`src/rtl/mips_pipe_pkg.sv`:
```
// Shared constants for the MIPS pipeline control blocks.
// Writeback select encodings and forwarding mux selects.
package mips_pipe_pkg;

    localparam logic [1:0] MEMTOREG_ALU  = 2'b00;
    localparam logic [1:0] MEMTOREG_LOAD = 2'b01;
    localparam logic [1:0] MEMTOREG_PC8  = 2'b10;

    localparam logic [1:0] FWD_RF  = 2'b00;
    localparam logic [1:0] FWD_WB  = 2'b01;
    localparam logic [1:0] FWD_MEM = 2'b10;

endpackage

```
`src/rtl/mdu_busy_tracker.sv`:
```
// Busy countdown for the multi-cycle multiply/divide unit.
// A start (re)loads the latency; otherwise counts down to zero.
module mdu_busy_tracker #(
    parameter int LATENCY   = 4,
    parameter int CNT_WIDTH = 3
) (
    input  logic clk_i,
    input  logic rst_ni,
    input  logic start_i,
    output logic busy_o
);

    localparam logic [CNT_WIDTH-1:0] LOAD = CNT_WIDTH'(LATENCY);
    localparam logic [CNT_WIDTH-1:0] ONE  = CNT_WIDTH'(1);

    logic [CNT_WIDTH-1:0] cnt_q;
    logic [CNT_WIDTH-1:0] cnt_d;

    // Next count: reload on start, else decrement and hold at zero.
    always_comb begin
        cnt_d = cnt_q;
        if (start_i) begin
            cnt_d = LOAD;
        end else if (cnt_q != '0) begin
            cnt_d = cnt_q - ONE;
        end
    end

    // Count register, cleared asynchronously so a pending stall drops at once.
    always_ff @(posedge clk_i or negedge rst_ni) begin
        if (!rst_ni) begin
            cnt_q <= '0;
        end else begin
            cnt_q <= cnt_d;
        end
    end

    assign busy_o = (cnt_q != '0);

endmodule

```
`src/rtl/pipeline_hazard_ctrl.sv`:
```
// Stall, flush and forwarding control for the 5-stage pipeline.
// Hazard detection is combinational; MDU busy and stall count are registered.
module pipeline_hazard_ctrl
    import mips_pipe_pkg::*;
#(
    parameter int RF_ADDR_WIDTH   = 5,
    parameter int MDU_LATENCY     = 4,
    parameter int MDU_CNT_WIDTH   = 3,
    parameter int STALL_CNT_WIDTH = 16
) (
    input  logic                       i_CLK,
    input  logic                       i_RST,
    input  logic [RF_ADDR_WIDTH-1:0]   i_RsD,
    input  logic [RF_ADDR_WIDTH-1:0]   i_RtD,
    input  logic [RF_ADDR_WIDTH-1:0]   i_RsE,
    input  logic [RF_ADDR_WIDTH-1:0]   i_RtE,
    input  logic [RF_ADDR_WIDTH-1:0]   i_WriteRegE,
    input  logic [RF_ADDR_WIDTH-1:0]   i_WriteRegM,
    input  logic [RF_ADDR_WIDTH-1:0]   i_WriteRegW,
    input  logic                       i_RegWriteE,
    input  logic                       i_RegWriteM,
    input  logic                       i_RegWriteW,
    input  logic [1:0]                 i_MemtoRegE,
    input  logic [1:0]                 i_MemtoRegM,
    input  logic                       i_BranchD,
    input  logic                       i_JrD,
    input  logic                       i_PCSrcD,
    input  logic                       i_MduStartE,
    input  logic                       i_HiLoReadD,
    input  logic                       i_StallCntClr,
    output logic                       o_StallF,
    output logic                       o_StallD,
    output logic                       o_FlushD,
    output logic                       o_FlushE,
    output logic [1:0]                 o_ForwardAE,
    output logic [1:0]                 o_ForwardBE,
    output logic                       o_ForwardAD,
    output logic                       o_ForwardBD,
    output logic                       o_MduBusy,
    output logic [STALL_CNT_WIDTH-1:0] o_StallCnt
);

    localparam logic [STALL_CNT_WIDTH-1:0] SC_ONE = STALL_CNT_WIDTH'(1);

    // Register 0 is hardwired, so it never produces a hazard.
    function automatic logic hit(
        input logic [RF_ADDR_WIDTH-1:0] dst,
        input logic [RF_ADDR_WIDTH-1:0] src
    );
        return (dst != '0) && (dst == src);
    endfunction

    logic mdu_busy;
    logic lwstall;
    logic brstall;
    logic mdustall;
    logic stall;
    logic e_hit_d;
    logic m_hit_d;

    logic [STALL_CNT_WIDTH-1:0] stall_cnt_q;
    logic [STALL_CNT_WIDTH-1:0] stall_cnt_d;

    mdu_busy_tracker #(
        .LATENCY  (MDU_LATENCY),
        .CNT_WIDTH(MDU_CNT_WIDTH)
    ) u_mdu_busy (
        .clk_i  (i_CLK),
        .rst_ni (i_RST),
        .start_i(i_MduStartE),
        .busy_o (mdu_busy)
    );

    // ALU operand forwarding; the younger MEM result wins over WB.
    always_comb begin
        o_ForwardAE = FWD_RF;
        o_ForwardBE = FWD_RF;
        if (i_RegWriteM && hit(i_WriteRegM, i_RsE)) begin
            o_ForwardAE = FWD_MEM;
        end else if (i_RegWriteW && hit(i_WriteRegW, i_RsE)) begin
            o_ForwardAE = FWD_WB;
        end
        if (i_RegWriteM && hit(i_WriteRegM, i_RtE)) begin
            o_ForwardBE = FWD_MEM;
        end else if (i_RegWriteW && hit(i_WriteRegW, i_RtE)) begin
            o_ForwardBE = FWD_WB;
        end
    end

    assign o_ForwardAD = i_RegWriteM && hit(i_WriteRegM, i_RsD);
    assign o_ForwardBD = i_RegWriteM && hit(i_WriteRegM, i_RtD);

    // Stall sources: load-use, decode-stage compare operands, HI/LO not ready.
    always_comb begin
        lwstall = (i_MemtoRegE == MEMTOREG_LOAD) && i_RegWriteE &&
                  (hit(i_WriteRegE, i_RsD) || hit(i_WriteRegE, i_RtD));
        e_hit_d = hit(i_WriteRegE, i_RsD) ||
                  (i_BranchD && hit(i_WriteRegE, i_RtD));
        m_hit_d = hit(i_WriteRegM, i_RsD) ||
                  (i_BranchD && hit(i_WriteRegM, i_RtD));
        brstall = (i_BranchD || i_JrD) &&
                  ((i_RegWriteE && e_hit_d) ||
                   ((i_MemtoRegM == MEMTOREG_LOAD) && m_hit_d));
        mdustall = i_HiLoReadD && (mdu_busy || i_MduStartE);
        stall    = lwstall || brstall || mdustall;
    end

    assign o_StallF  = stall;
    assign o_StallD  = stall;
    assign o_FlushE  = stall;
    assign o_FlushD  = i_PCSrcD && !stall;
    assign o_MduBusy = mdu_busy;

    // Stall-cycle counter: clear wins, otherwise saturating increment.
    always_comb begin
        stall_cnt_d = stall_cnt_q;
        if (i_StallCntClr) begin
            stall_cnt_d = '0;
        end else if (stall && (stall_cnt_q != '1)) begin
            stall_cnt_d = stall_cnt_q + SC_ONE;
        end
    end

    // Performance counter register.
    always_ff @(posedge i_CLK or negedge i_RST) begin
        if (!i_RST) begin
            stall_cnt_q <= '0;
        end else begin
            stall_cnt_q <= stall_cnt_d;
        end
    end

    assign o_StallCnt = stall_cnt_q;

endmodule

```
`config.mk`:
```
export PLATFORM = asap7
export DESIGN_NAME = pipeline_hazard_ctrl
export DESIGN_NICKNAME = d
export VERILOG_FILES = /design/src/rtl/mips_pipe_pkg.sv /design/src/rtl/mdu_busy_tracker.sv /design/src/rtl/pipeline_hazard_ctrl.sv
export SDC_FILE = /design/constraint.sdc
export NUM_CORES = 1
export LEC_CHECK = 0
export ABC_CLOCK_PERIOD_IN_PS = 365
export CAP_MARGIN = 20
export CORE_AREA = 1 1 9.1 9.3
export CORNER = BC
export CTS_BUF_LIST = BUFx16f_ASAP7_75t_R
export DETAILED_ROUTE_END_ITERATION = 7
export DIE_AREA = 0 0 10.1 10.3
export DONT_BUFFER_PORTS = 1
export GPL_TIMING_DRIVEN = 0
export SLEW_MARGIN = 20
export SYNTH_ARGS = -nofsm -noshare
export SYNTH_HDL_FRONTEND = slang
export SYNTH_SLANG_ARGS = --single-unit
```
`constraint.sdc`:
```
# times in ps, capacitances in fF
create_clock -name i_CLK -period 365 [get_ports i_CLK]
set_clock_uncertainty 15 [all_clocks]
set_input_delay 54.75 -clock i_CLK [delete_from_list [all_inputs] [get_ports i_CLK]]
set_output_delay 54.75 -clock i_CLK [all_outputs]
set_load 2 [all_outputs]
```
==> results of run 1 <==
-- layer usage --
| layer | GRT usage [%] | vias up | wire [um] |
|---|---|---|---|
| M1 | - | 659 | - |
| M2 | 10.67 | 859 | 160 |
| M3 | 11.67 | 129 | 230 |
| M4 | 4.299 | 42 | 81 |
| M5 | 3.139 | 0 | 39 |
| M6 | 0 | 0 | 0 |
| M7 | 0 | - | 0 |
-- power by group --
group	internal, mW	leakage, nW	switching, mW
registers	0.0508	1.95	0.00271
logic	0.0380	14.3	0.0236
clock network	0.0756	0.995	0.0305
total	0.164	17.3	0.0568
-- metrics by stage --
stage               area (sq um)  util (%)  total power [mW]
finish                     28.59     43.87            0.2212
global route               28.59     43.87            0.2266
CTS                        28.59     43.87            0.2223
detailed placement         27.51     42.21            0.1146
global placement           27.51     42.21            0.1144
floorplan                  25.76         -            0.1111
-- state kept, by name, summed over array words and instances (netlist names) --
name and count:
u_mdu_busy.cnt_q 3, o_StallCnt 16
-- logic make-up (layout without fill, tap and decap cells) --
| logic type | after synthesis | in the layout | share of synthesized area (%) |
|---|---|---|---|
| AND/OR/NAND/NOR | 72 | 72 | 27.73 |
| other | 1 | 19 | 0.1751 |
| AO/OA/AOI/OAI | 26 | 26 | 10.22 |
| flip-flops | 19 | 19 | 28.84 |
| XOR/XNOR | 41 | 41 | 26.33 |
| buffers and inverters | 31 | 36 | 6.713 |
-- cell type report --
type	count	area [sq um]
Buffer	6	0.5832
Clock buffer	3	0.9623
Clock inverter	1	0.04374
Fill cell	348	36.58
Inverter	25	1.094
Multi-Input combinational cell	139	16.05
Sequential cell	19	7.203
Tap cell	60	1.750
Tie cell	19	0.8311
Timing Repair Buffer	1	0.07290
-- repair_timing --
item	CTS	global route
hold buffers	1	0
hold endpoints to repair	19	0
resized for setup	0	0
setup buffers	0	0
-- critical path, cell delays in order (launching register included) --
cell	delay, ps
DFFASRHQNx1	52
OR5x1	41
OR4x1	35
OR5x1	38
OR3x1	22
OA31x2	31
BUFx6f	20
NAND3x1	14
AND3x2	21
-- synth_stat cells, types with 2 or more instances --
library cell and n:
AND3x1 11, AND3x2 8, BUFx2 4, BUFx6f 2, OA211x2 2, OR2x2 3, NOR2x1 9, OR5x1 4
AND2x2 7, AO21x1 18, OR4x1 2, NAND2x1 12, XNOR2x2 41, INVx1 25, DFFASRHQNx1 19, AND4x1 6
AND5x1 5, OR3x1 3, OA21x2 4
-- final timing paths --
kind	startpoint	end
max reg2reg	o_StallCnt[3]$_DFFE_PN0P_	o_StallCnt[14]$_DFFE_PN0P_
min	i_MduStartE	u_mdu_busy.cnt_q[1]$_DFFE_PN0P_
max	o_StallCnt[3]$_DFFE_PN0P_	o_StallCnt[14]$_DFFE_PN0P_
max in group asynchronous	i_RST	o_StallCnt[1]$_DFFE_PN0P_
min reg2reg	u_mdu_busy.cnt_q[0]$_DFFE_PN0P_	u_mdu_busy.cnt_q[0]$_DFFE_PN0P_
min in group asynchronous	i_RST	o_StallCnt[10]$_DFFE_PN0P_
==> metrics.md, run 1 <==
| Metric | Value |
|---|---|
| Share of cells above drive strength 1 | `36.15%` |
| Outcome | `finished, final reports clean` |
| Worst Reg-to-Reg Cells | `8` |
| Final hold violations | `0` |
| CTS H-tree depth | `1` |
| Layout Cells excl Fill | `273` |
| Critical path class | `reg -> reg` |
| Nature of the critical path endpoint | `flop` |
| Area of the mapped netlist | `24.98 sq um` |
| RSZ-0062 raised after global routing | `no` |
| Row cnt | `30` |
| I/O pins | `77` |
| Tmin final | `305.5 ps` |
| Maximum VDD drop | `1.964 mV` |
| Max Slew Vio Count | `0` |
| Die width | `10.10 um` |
| Post-synth ARST share | `100.0%` |
| Pre-antenna DRT Iters | `3` |
| Hold crit path type | `in -> reg` |
| Syn Inst Count | `190` |
| Cell Count Post-Placement | `268` |
| Yosys Warn Count | `1` |
| Crit Path Max Fanout | `10` |
| Bufs on Longest Clock Path | `2` |
| Vias in the first global route | `1,724` |
| Worst-Skew Late Latency | `28 ps` |
| GPL Wtd Cong | `0.5639` |
| Total grt overflow | `0` |
| Synth area leaders | `DFFASRHQNx1, XNOR2x2, AO21x1` |
| Proportion of netlist area held by the largest area contributor | `28.84%` |
| Post-layout nets | `264` |
| Max Cap Viol | `0` |
| DRC | `0` |
| Global-route wire length before repair | `797 um` |
| Dpl hpwl | `435.3 um` |
| Vias post-DR | `1,689` |
| Pin count of the biggest net entering global routing | `20` |
| Register-to-register setup slack | `59 ps` |
| Routed WL | `512 um` |
| CTS tree | `built` |
| Initial Utilization | `38.32%` |
| Setup TNS | `0 ps` |
| Hold Path Stages | `1` |
| Synth unique cells | `24` |
| Largest area contributor in the netlist | `DFFASRHQNx1` |
| Worst EP required | `364 ps` |
| Area of the core | `65.17 sq um` |
| Max Fclk | `3.273 GHz` |
| Final Cycle Share | `83.71%` |
| Initial DRC Count | `24` |
| Area grow syn2layout | `14.48%` |
| Sequential share of the synthesized area | `28.84%` |
| Pleak | `17.26 nW` |
| Gr usage total | `6.038%` |
| Final setup fails | `0` |
| Syn avg cell area | `0.1315 sq um` |
| Diodes inserted | `0` |
| Clk slew on worst S/H paths | `8 ps` |
| Commonest non-fill, non-tap cell in the layout | `XNOR2x2` |
| PwrDens | `7736 nW/um^2` |
| Normalized max-slew margin | `81.27%` |
| Most frequent cells in the layout | `XNOR2x2, INVx1, DFFASRHQNx1, TIEHIx1, AO21x1` |
| Num CTS Buffers | `3` |
| Clk sinks | `19` |
| Wire per inst | `1.875 um` |
| WHS | `5.942 ps` |
| Worst EP arrival | `305 ps` |
| IO buf count | `0` |
| Dpl ws | `60.92 ps` |
| Final ANT Viol Nets | `0` |
| Die Ht | `10.30 um` |
| Setup WS post-layout | `59.46 ps` |
| Prevailing post-synth register cell | `DFFASRHQNx1` |
| Worst-margin pin slew | `59.93 ps` |
| Critical path launch point type | `flop` |
| Die area | `104.0 sq um` |
| FF+latch count, synth | `19` |
| CTS root buf | `BUFx16f` |
| Vias per cell | `6.187` |
Power figures use the tool's default switching activity.
==> run 2, diff against run 1 <==
Settings changed: ABC_CLOCK_PERIOD_IN_PS 365 to 312.
Clock period 365 ps to 312 ps, I/O delays scaled along.
==> run 2 against run 1 <==
Final area up 0.56%. Utilization up 0.25 points. Power up 17%. Non-clock buffer count up 2. Count of clock-buffer cells in the layout unchanged. Critical path depth unchanged. Sequential share of layout area down 0.14 points. Cell count up 0.73%. Die area unchanged. Register-to-register slack worse by 47 ps. Sequential power up 17%. Sequential cell count unchanged.
==> metrics.md, run 2 (same netlist as run 1, synthesis figures left out) <==
| Metric | Value |
|---|---|
| Nature of the critical path endpoint | `flop` |
| Max Cap Viol | `0 (unchanged)` |
| Worst-margin pin slew | `60.00 ps (+0.06885 ps)` |
| Routed WL | `514 um (+0.39%)` |
| Register-to-register setup slack | `12 ps (-47 ps)` |
| Normalized max-slew margin | `81.25% (about the same)` |
| CTS tree | `built` |
| Tmin final | `300.0 ps (-5.585 ps)` |
| Clk slew on worst S/H paths | `8 ps (about the same)` |
| GPL Wtd Cong | `0.5639 (unchanged)` |
| Pin count of the biggest net entering global routing | `20 (unchanged)` |
| CP max stage cell | `DFFASRHQNx1` |
| Die width | `10.10 um (unchanged)` |
| IO buf count | `0 (unchanged)` |
| Commonest non-fill, non-tap cell in the layout | `XNOR2x2` |
| Final core utilization | `44.12% (+0.25 points)` |
| Maximum VDD drop | `2.298 mV (+17%)` |
| Worst EP arrival | `299 ps (-5 ps)` |
| Critical path launch point type | `flop` |
| Dpl hpwl | `435.3 um (unchanged)` |
| RSZ-0062 raised after global routing | `no` |
| Die Ht | `10.30 um (unchanged)` |
| Vias per cell | `6.185 (about the same)` |
| CTS H-tree depth | `1 (unchanged)` |
| Max Slew Vio Count | `0 (unchanged)` |
| Crit Path Max Fanout | `10 (unchanged)` |
| Gr usage total | `6.052% (+0.014 points)` |
| Initial DRC Count | `23 (-4.2%)` |
| Die area | `104.0 sq um (unchanged)` |
| Largest register FFs | `16 (unchanged)` |
| Pleak | `17.46 nW (+1.2%)` |
| DRC | `0 (unchanged)` |
| Row cnt | `30 (unchanged)` |
| PwrDens | `9015 nW/um^2 (+17%)` |
| Wire per inst | `1.869 um (-0.34%)` |
| Largest delay share family, worst path | `simple AND/OR/NAND/NOR gates` |
| Area of the core | `65.17 sq um (unchanged)` |
| Diodes inserted | `0 (unchanged)` |
| CP Buf/Inv Count | `1 (unchanged)` |
| Setup TNS | `0 ps (unchanged)` |
| Final Cycle Share | `96.14% (+12 points)` |
| Pre-antenna DRT Iters | `3 (unchanged)` |
| Final setup fails | `0 (unchanged)` |
| Global-route wire length before repair | `798 um (+0.13%)` |
| Num CTS Buffers | `3 (unchanged)` |
| Most frequent cells in the layout | `XNOR2x2, INVx1, DFFASRHQNx1, TIEHIx1, AO21x1` |
| Outcome | `finished, final reports clean` |
| Final hold violations | `0 (unchanged)` |
| Most frequent cell on the critical path | `OR3x1` |
| Critical Path, Cell by Cell | `OR3x1, OR4x1, OR5x1, OR3x1, OA31x2, BUFx6f, NAND2x1, AND3x2` |
| Initial Utilization | `38.32% (unchanged)` |
| Hold crit path type | `in -> reg` |
| Worst-Skew Late Latency | `28 ps (about the same)` |
| Max stage delay on crit path | `51 ps (about the same)` |
| Worst EP required | `311 ps (-53 ps)` |
| Post-layout nets | `266 (+0.76%)` |
| Clk sinks | `19 (unchanged)` |
| Bufs on Longest Clock Path | `2 (unchanged)` |
| I/O pins | `77 (unchanged)` |
| Area grow syn2layout | `15.12%` |
| CTS root buf | `BUFx16f` |
| Share of cells above drive strength 1 | `36.74% (+0.59 points)` |
| Max Fclk | `3.334 GHz (+1.9%)` |
| Final ANT Viol Nets | `0 (unchanged)` |
| Vias in the first global route | `1,730 (+0.35%)` |
| Total grt overflow | `0 (unchanged)` |
| Critical path class | `reg -> reg` |
| Vias post-DR | `1,701 (+0.71%)` |
## run 2: cell count changes in the layout (fill, tap and decap cells not counted), sizes merged
cell,before,now
BUF,10,12
## run 2: routing by layer
| metal | global-route usage, % | wire length (um) | part of all wire, % |
|---|---|---|---|
| M2 | 10.67 | 161 | 31 |
| M3 | 11.73 | 231 | 45 |
| M4 | 4.299 | 81 | 16 |
| M5 | 3.139 | 40 | 7.8 |
| M6 | 0 | 0 | 0 |
| M7 | 0 | 0 | 0 |
## run 2: final cells by class
cell class | instances | area, sq um
fill | 352 | 36.42
multi-input combinational | 139 | 16.05
sequential | 19 | 7.203
tap | 60 | 1.750
inverter | 25 | 1.094
clock buffer | 3 | 0.9623
tie | 19 | 0.8311
buffer | 6 | 0.5832
timing repair buffer | 3 | 0.2333
clock inverter | 1 | 0.04374
## run 2: timing repair
| item | CTS | global route |
|---|---|---|
| hold buffers | 2 | 0 |
| gates resized for setup | 0 | 0 |
| setup buffers | 0 | 1 |
| hold endpoints to repair | 20 | 0 |
| setup endpoints to repair | 0 | 1 |
## run 2: per-stage QoR
stage | instance area (sq um) | hold slack (ps) | power (mW) | setup WS [ps] | instances
after floorplan | 25.76 | 14.90 | 0.1299 | 25.82 | 208
after global placement | 27.51 | 15.29 | 0.1338 | 7.489 | 268
after detailed placement | 27.51 | 15.23 | 0.1340 | 7.919 | 268
after CTS | 28.66 | 3.690 | 0.2605 | 6.106 | 274
after global routing | 28.75 | 4.230 | 0.2655 | 5.682 | 275
final | 28.75 | 4.067 | 0.2592 | 12.04 | 275
## run 2: final timing paths
path                                                  from                              end  depth (start not counted)
setup / recovery                 o_StallCnt[0]$_DFFE_PN0P_       o_StallCnt[11]$_DFFE_PN0P_                          8
hold / removal                                 i_MduStartE  u_mdu_busy.cnt_q[2]$_DFFE_PN0P_                          1
setup reg to reg                 o_StallCnt[0]$_DFFE_PN0P_       o_StallCnt[11]$_DFFE_PN0P_                          8
hold reg to reg            u_mdu_busy.cnt_q[0]$_DFFE_PN0P_  u_mdu_busy.cnt_q[0]$_DFFE_PN0P_                          1
max in group asynchronous                            i_RST        o_StallCnt[1]$_DFFE_PN0P_                          1
min in group asynchronous                            i_RST       o_StallCnt[10]$_DFFE_PN0P_                          1
## run 2: power breakdown
group | switching (mW) | leakage (nW) | internal (mW)
clock | 0.0357 | 0.995 | 0.0884
combinational | 0.0278 | 14.5 | 0.0447
sequential | 0.00317 | 1.95 | 0.0594
==> run 3, diff against run 2 <==
Settings changed: CELL_PAD_IN_SITES_DETAIL_PLACEMENT set to 0, CELL_PAD_IN_SITES_GLOBAL_PLACEMENT set to 1, PLACE_DENSITY_LB_ADDON set to 0.1.
==> run 3 against run 2 <==
Combinational power rose by 0.6%. Sequential share of layout area about the same. Worst setup slack worse by 5.5 ps. Final area is 0.10% higher. Utilization is essentially flat. Cell count did not move. Hold slack worse by 0.74 ps. Sequential cell count stayed put. Sequential power hardly changed. Die area unchanged.
==> metrics.md, run 3 (same netlist as run 1, synthesis figures left out) <==
| Metric | Value |
|---|---|
| Outcome | `finished, final reports clean` |
| Wire per inst | `2.007 um (+7.4%)` |
| Commonest non-fill, non-tap cell in the layout | `XNOR2x2` |
| Gate power share | `27.8% (-0.2 points)` |
| Largest register FFs | `16 (unchanged)` |
| Nature of the critical path endpoint | `flop` |
| Setup TNS | `0 ps (unchanged)` |
| Pre-antenna DRT Iters | `3 (unchanged)` |
| Critical path launch point type | `flop` |
| Most frequent cells in the layout | `XNOR2x2, INVx1, DFFASRHQNx1, TIEHIx1, AO21x1` |
| Initial DRC Count | `23 (unchanged)` |
| PwrDens | `9123 nW/um^2 (+1.2%)` |
| Critical path class | `reg -> reg` |
| Internal Power | `0.1928 mW (+0.18%)` |
| DRC | `0 (unchanged)` |
| Final hold violations | `0 (unchanged)` |
| IO buf count | `0 (unchanged)` |
| Cell Count Post-Placement | `268 (unchanged)` |
| Tmin final | `305.4 ps (+5.485 ps)` |
| Dpl hpwl | `464.8 um (+6.8%)` |
| Normalized max-slew margin | `79.57% (-1.7 points)` |
| Final core utilization | `44.16% (+0.045 points)` |
| Post-layout nets | `266 (unchanged)` |
| RSZ-0062 raised after global routing | `no` |
| Crit Path Max Fanout | `10 (unchanged)` |
| Worst-Skew Late Latency | `28 ps (about the same)` |
| Share of cells above drive strength 1 | `37.67% (+0.93 points)` |
| Final Cell Area | `28.78 sq um (+0.10%)` |
| Hold crit path type | `in -> reg` |
| Gr usage total | `6.493% (+0.44 points)` |
| M2 WL | `197 um (+22%)` |
| Vias post-DR | `1,765 (+3.8%)` |
| Global-route wire length before repair | `878 um (+10%)` |
| Bufs on Longest Clock Path | `2 (unchanged)` |
| Total grt overflow | `0 (unchanged)` |
| Switching fraction of total power | `26.55% (+0.83 points)` |
| Layout Cells excl Fill | `275 (unchanged)` |
| Die area | `104.0 sq um (unchanged)` |
| Vias in the first global route | `1,771 (+2.4%)` |
| Post-DP Area | `27.51 sq um (unchanged)` |
| Final Cycle Share | `97.90% (+1.8 points)` |
| CTS root buf | `BUFx16f` |
| Die Ht | `10.30 um (unchanged)` |
| Worst-margin pin slew | `65.38 ps (+5.375 ps)` |
| Clk pwr share | `48.4% (+0.5 points)` |
| Vias per cell | `6.418 (+3.8%)` |
| Initial Utilization | `38.32% (unchanged)` |
| Worst EP required | `312 ps (about the same)` |
| Net Sw Power | `0.06973 mW (+4.6%)` |
| Maximum VDD drop | `3.757 mV (+63%)` |
| Worst EP arrival | `305 ps (+6 ps)` |
| Pin count of the biggest net entering global routing | `20 (unchanged)` |
| Sequential power share | `23.8% (-0.3 points)` |
| Max Slew Vio Count | `0 (unchanged)` |
| Diodes inserted | `0 (unchanged)` |
| Row cnt | `30 (unchanged)` |
| Routed WL | `552 um (+7.4%)` |
| CTS H-tree depth | `1 (unchanged)` |
| DR WL M3 | `230 um (-0.43%)` |
| Total power | `0.2626 mW (+1.3%)` |
| Area of the core | `65.17 sq um (unchanged)` |
| CTS tree | `built` |
| Final setup fails | `0 (unchanged)` |
| M4 wire len | `71 um (-12%)` |
| I/O pins | `77 (unchanged)` |
| Pleak | `17.53 nW (+0.36%)` |
| Num CTS Buffers | `3 (unchanged)` |
| Max Fclk | `3.274 GHz (-1.8%)` |
| Max Cap Viol | `0 (unchanged)` |
| Clk slew on worst S/H paths | `8 ps (about the same)` |
| Clk sinks | `19 (unchanged)` |
| GPL Wtd Cong | `0.5267 (-6.6%)` |
| Die width | `10.10 um (unchanged)` |
| Final ANT Viol Nets | `0 (unchanged)` |
| Area grow syn2layout | `15.23%` |
-- run 3: cell types whose count changed in the layout (fill, tap and decap cells not counted) --
cell | before | now
INVx1 | 26 | 25
INVx2 | 0 | 1
OR3x1 | 3 | 2
OR3x2 | 0 | 1
-- run 3: final cells by class --
class                   instances  area (sq um)
inverters                      25         1.094
plain buffers                   6        0.5832
fillers                       346         36.39
multi-input cells             139         16.07
tie cells                      19        0.8311
flip-flops and latches         19         7.203
well taps                      60         1.750
clock buffers                   3        0.9623
repair buffers                  3        0.2333
clock inverters                 1       0.05832
-- run 3: what timing repair did --
action                                  4_1_cts  5_1_grt
hold endpoints to repair                     20        0
gates resized for setup                       0        1
setup buffers                                 0        1
endpoints found under the setup margin        0        9
hold buffers                                  2        0
-- run 3: power by group through the flow --
| stage | combinational, mW | sequential [mW] | clock (mW) |
|---|---|---|---|
| 5_1_grt | 0.0760 | 0.0629 | 0.130 |
| 3_5_place_dp | 0.0706 | 0.0635 | 0 |
| 3_3_place_gp | 0.0701 | 0.0634 | 0 |
| 2_1_floorplan | 0.0669 | 0.0631 | 0 |
| 6_report | 0.0729 | 0.0626 | 0.127 |
| 4_1_cts | 0.0733 | 0.0626 | 0.128 |
-- run 3: final timing paths --
check                           depth (start not counted)  slack [ps]                             from                              end
worst max-delay path                                    8           7        o_StallCnt[0]$_DFFE_PN0P_       o_StallCnt[14]$_DFFE_PN0P_
min in group asynchronous                               1          11                            i_RST        o_StallCnt[9]$_DFFE_PN0P_
max in group asynchronous                               1         256                            i_RST       o_StallCnt[14]$_DFFE_PN0P_
worst min register to register                          1          30  u_mdu_busy.cnt_q[0]$_DFFE_PN0P_  u_mdu_busy.cnt_q[0]$_DFFE_PN0P_
worst min-delay path                                    1           3                      i_MduStartE  u_mdu_busy.cnt_q[2]$_DFFE_PN0P_
worst max register to register                          8           7        o_StallCnt[0]$_DFFE_PN0P_       o_StallCnt[14]$_DFFE_PN0P_
-- run 3: per-stage QoR --
step,setup slack [ps],hold WS (ps)
6_report,6.556,3.325
5_1_grt,1.333,3.599
4_1_cts,3.959,3.383
3_5_place_dp,5.788,15.33
3_3_place_gp,7.542,15.29
2_1_floorplan,25.82,14.90
-- run 3: metal layers --
metal	part of all wire (%)	GRT usage (%)	vias to the layer above
M3	42	11.67	133
M6	0	0	0
M5	9.6	3.059	0
M4	13	3.662	48
M7	0	0	-
M1	-	-	663
M2	36	13.74	921
-- run 3: critical path, stage by stage (launching register included) --
cell	delay, ps
DFFASRHQNx1	52
OR3x2	37
OR4x1	35
OR5x1	39
OR3x1	22
OA31x2	31
BUFx6f	22
NAND3x1	14
AND3x2	21
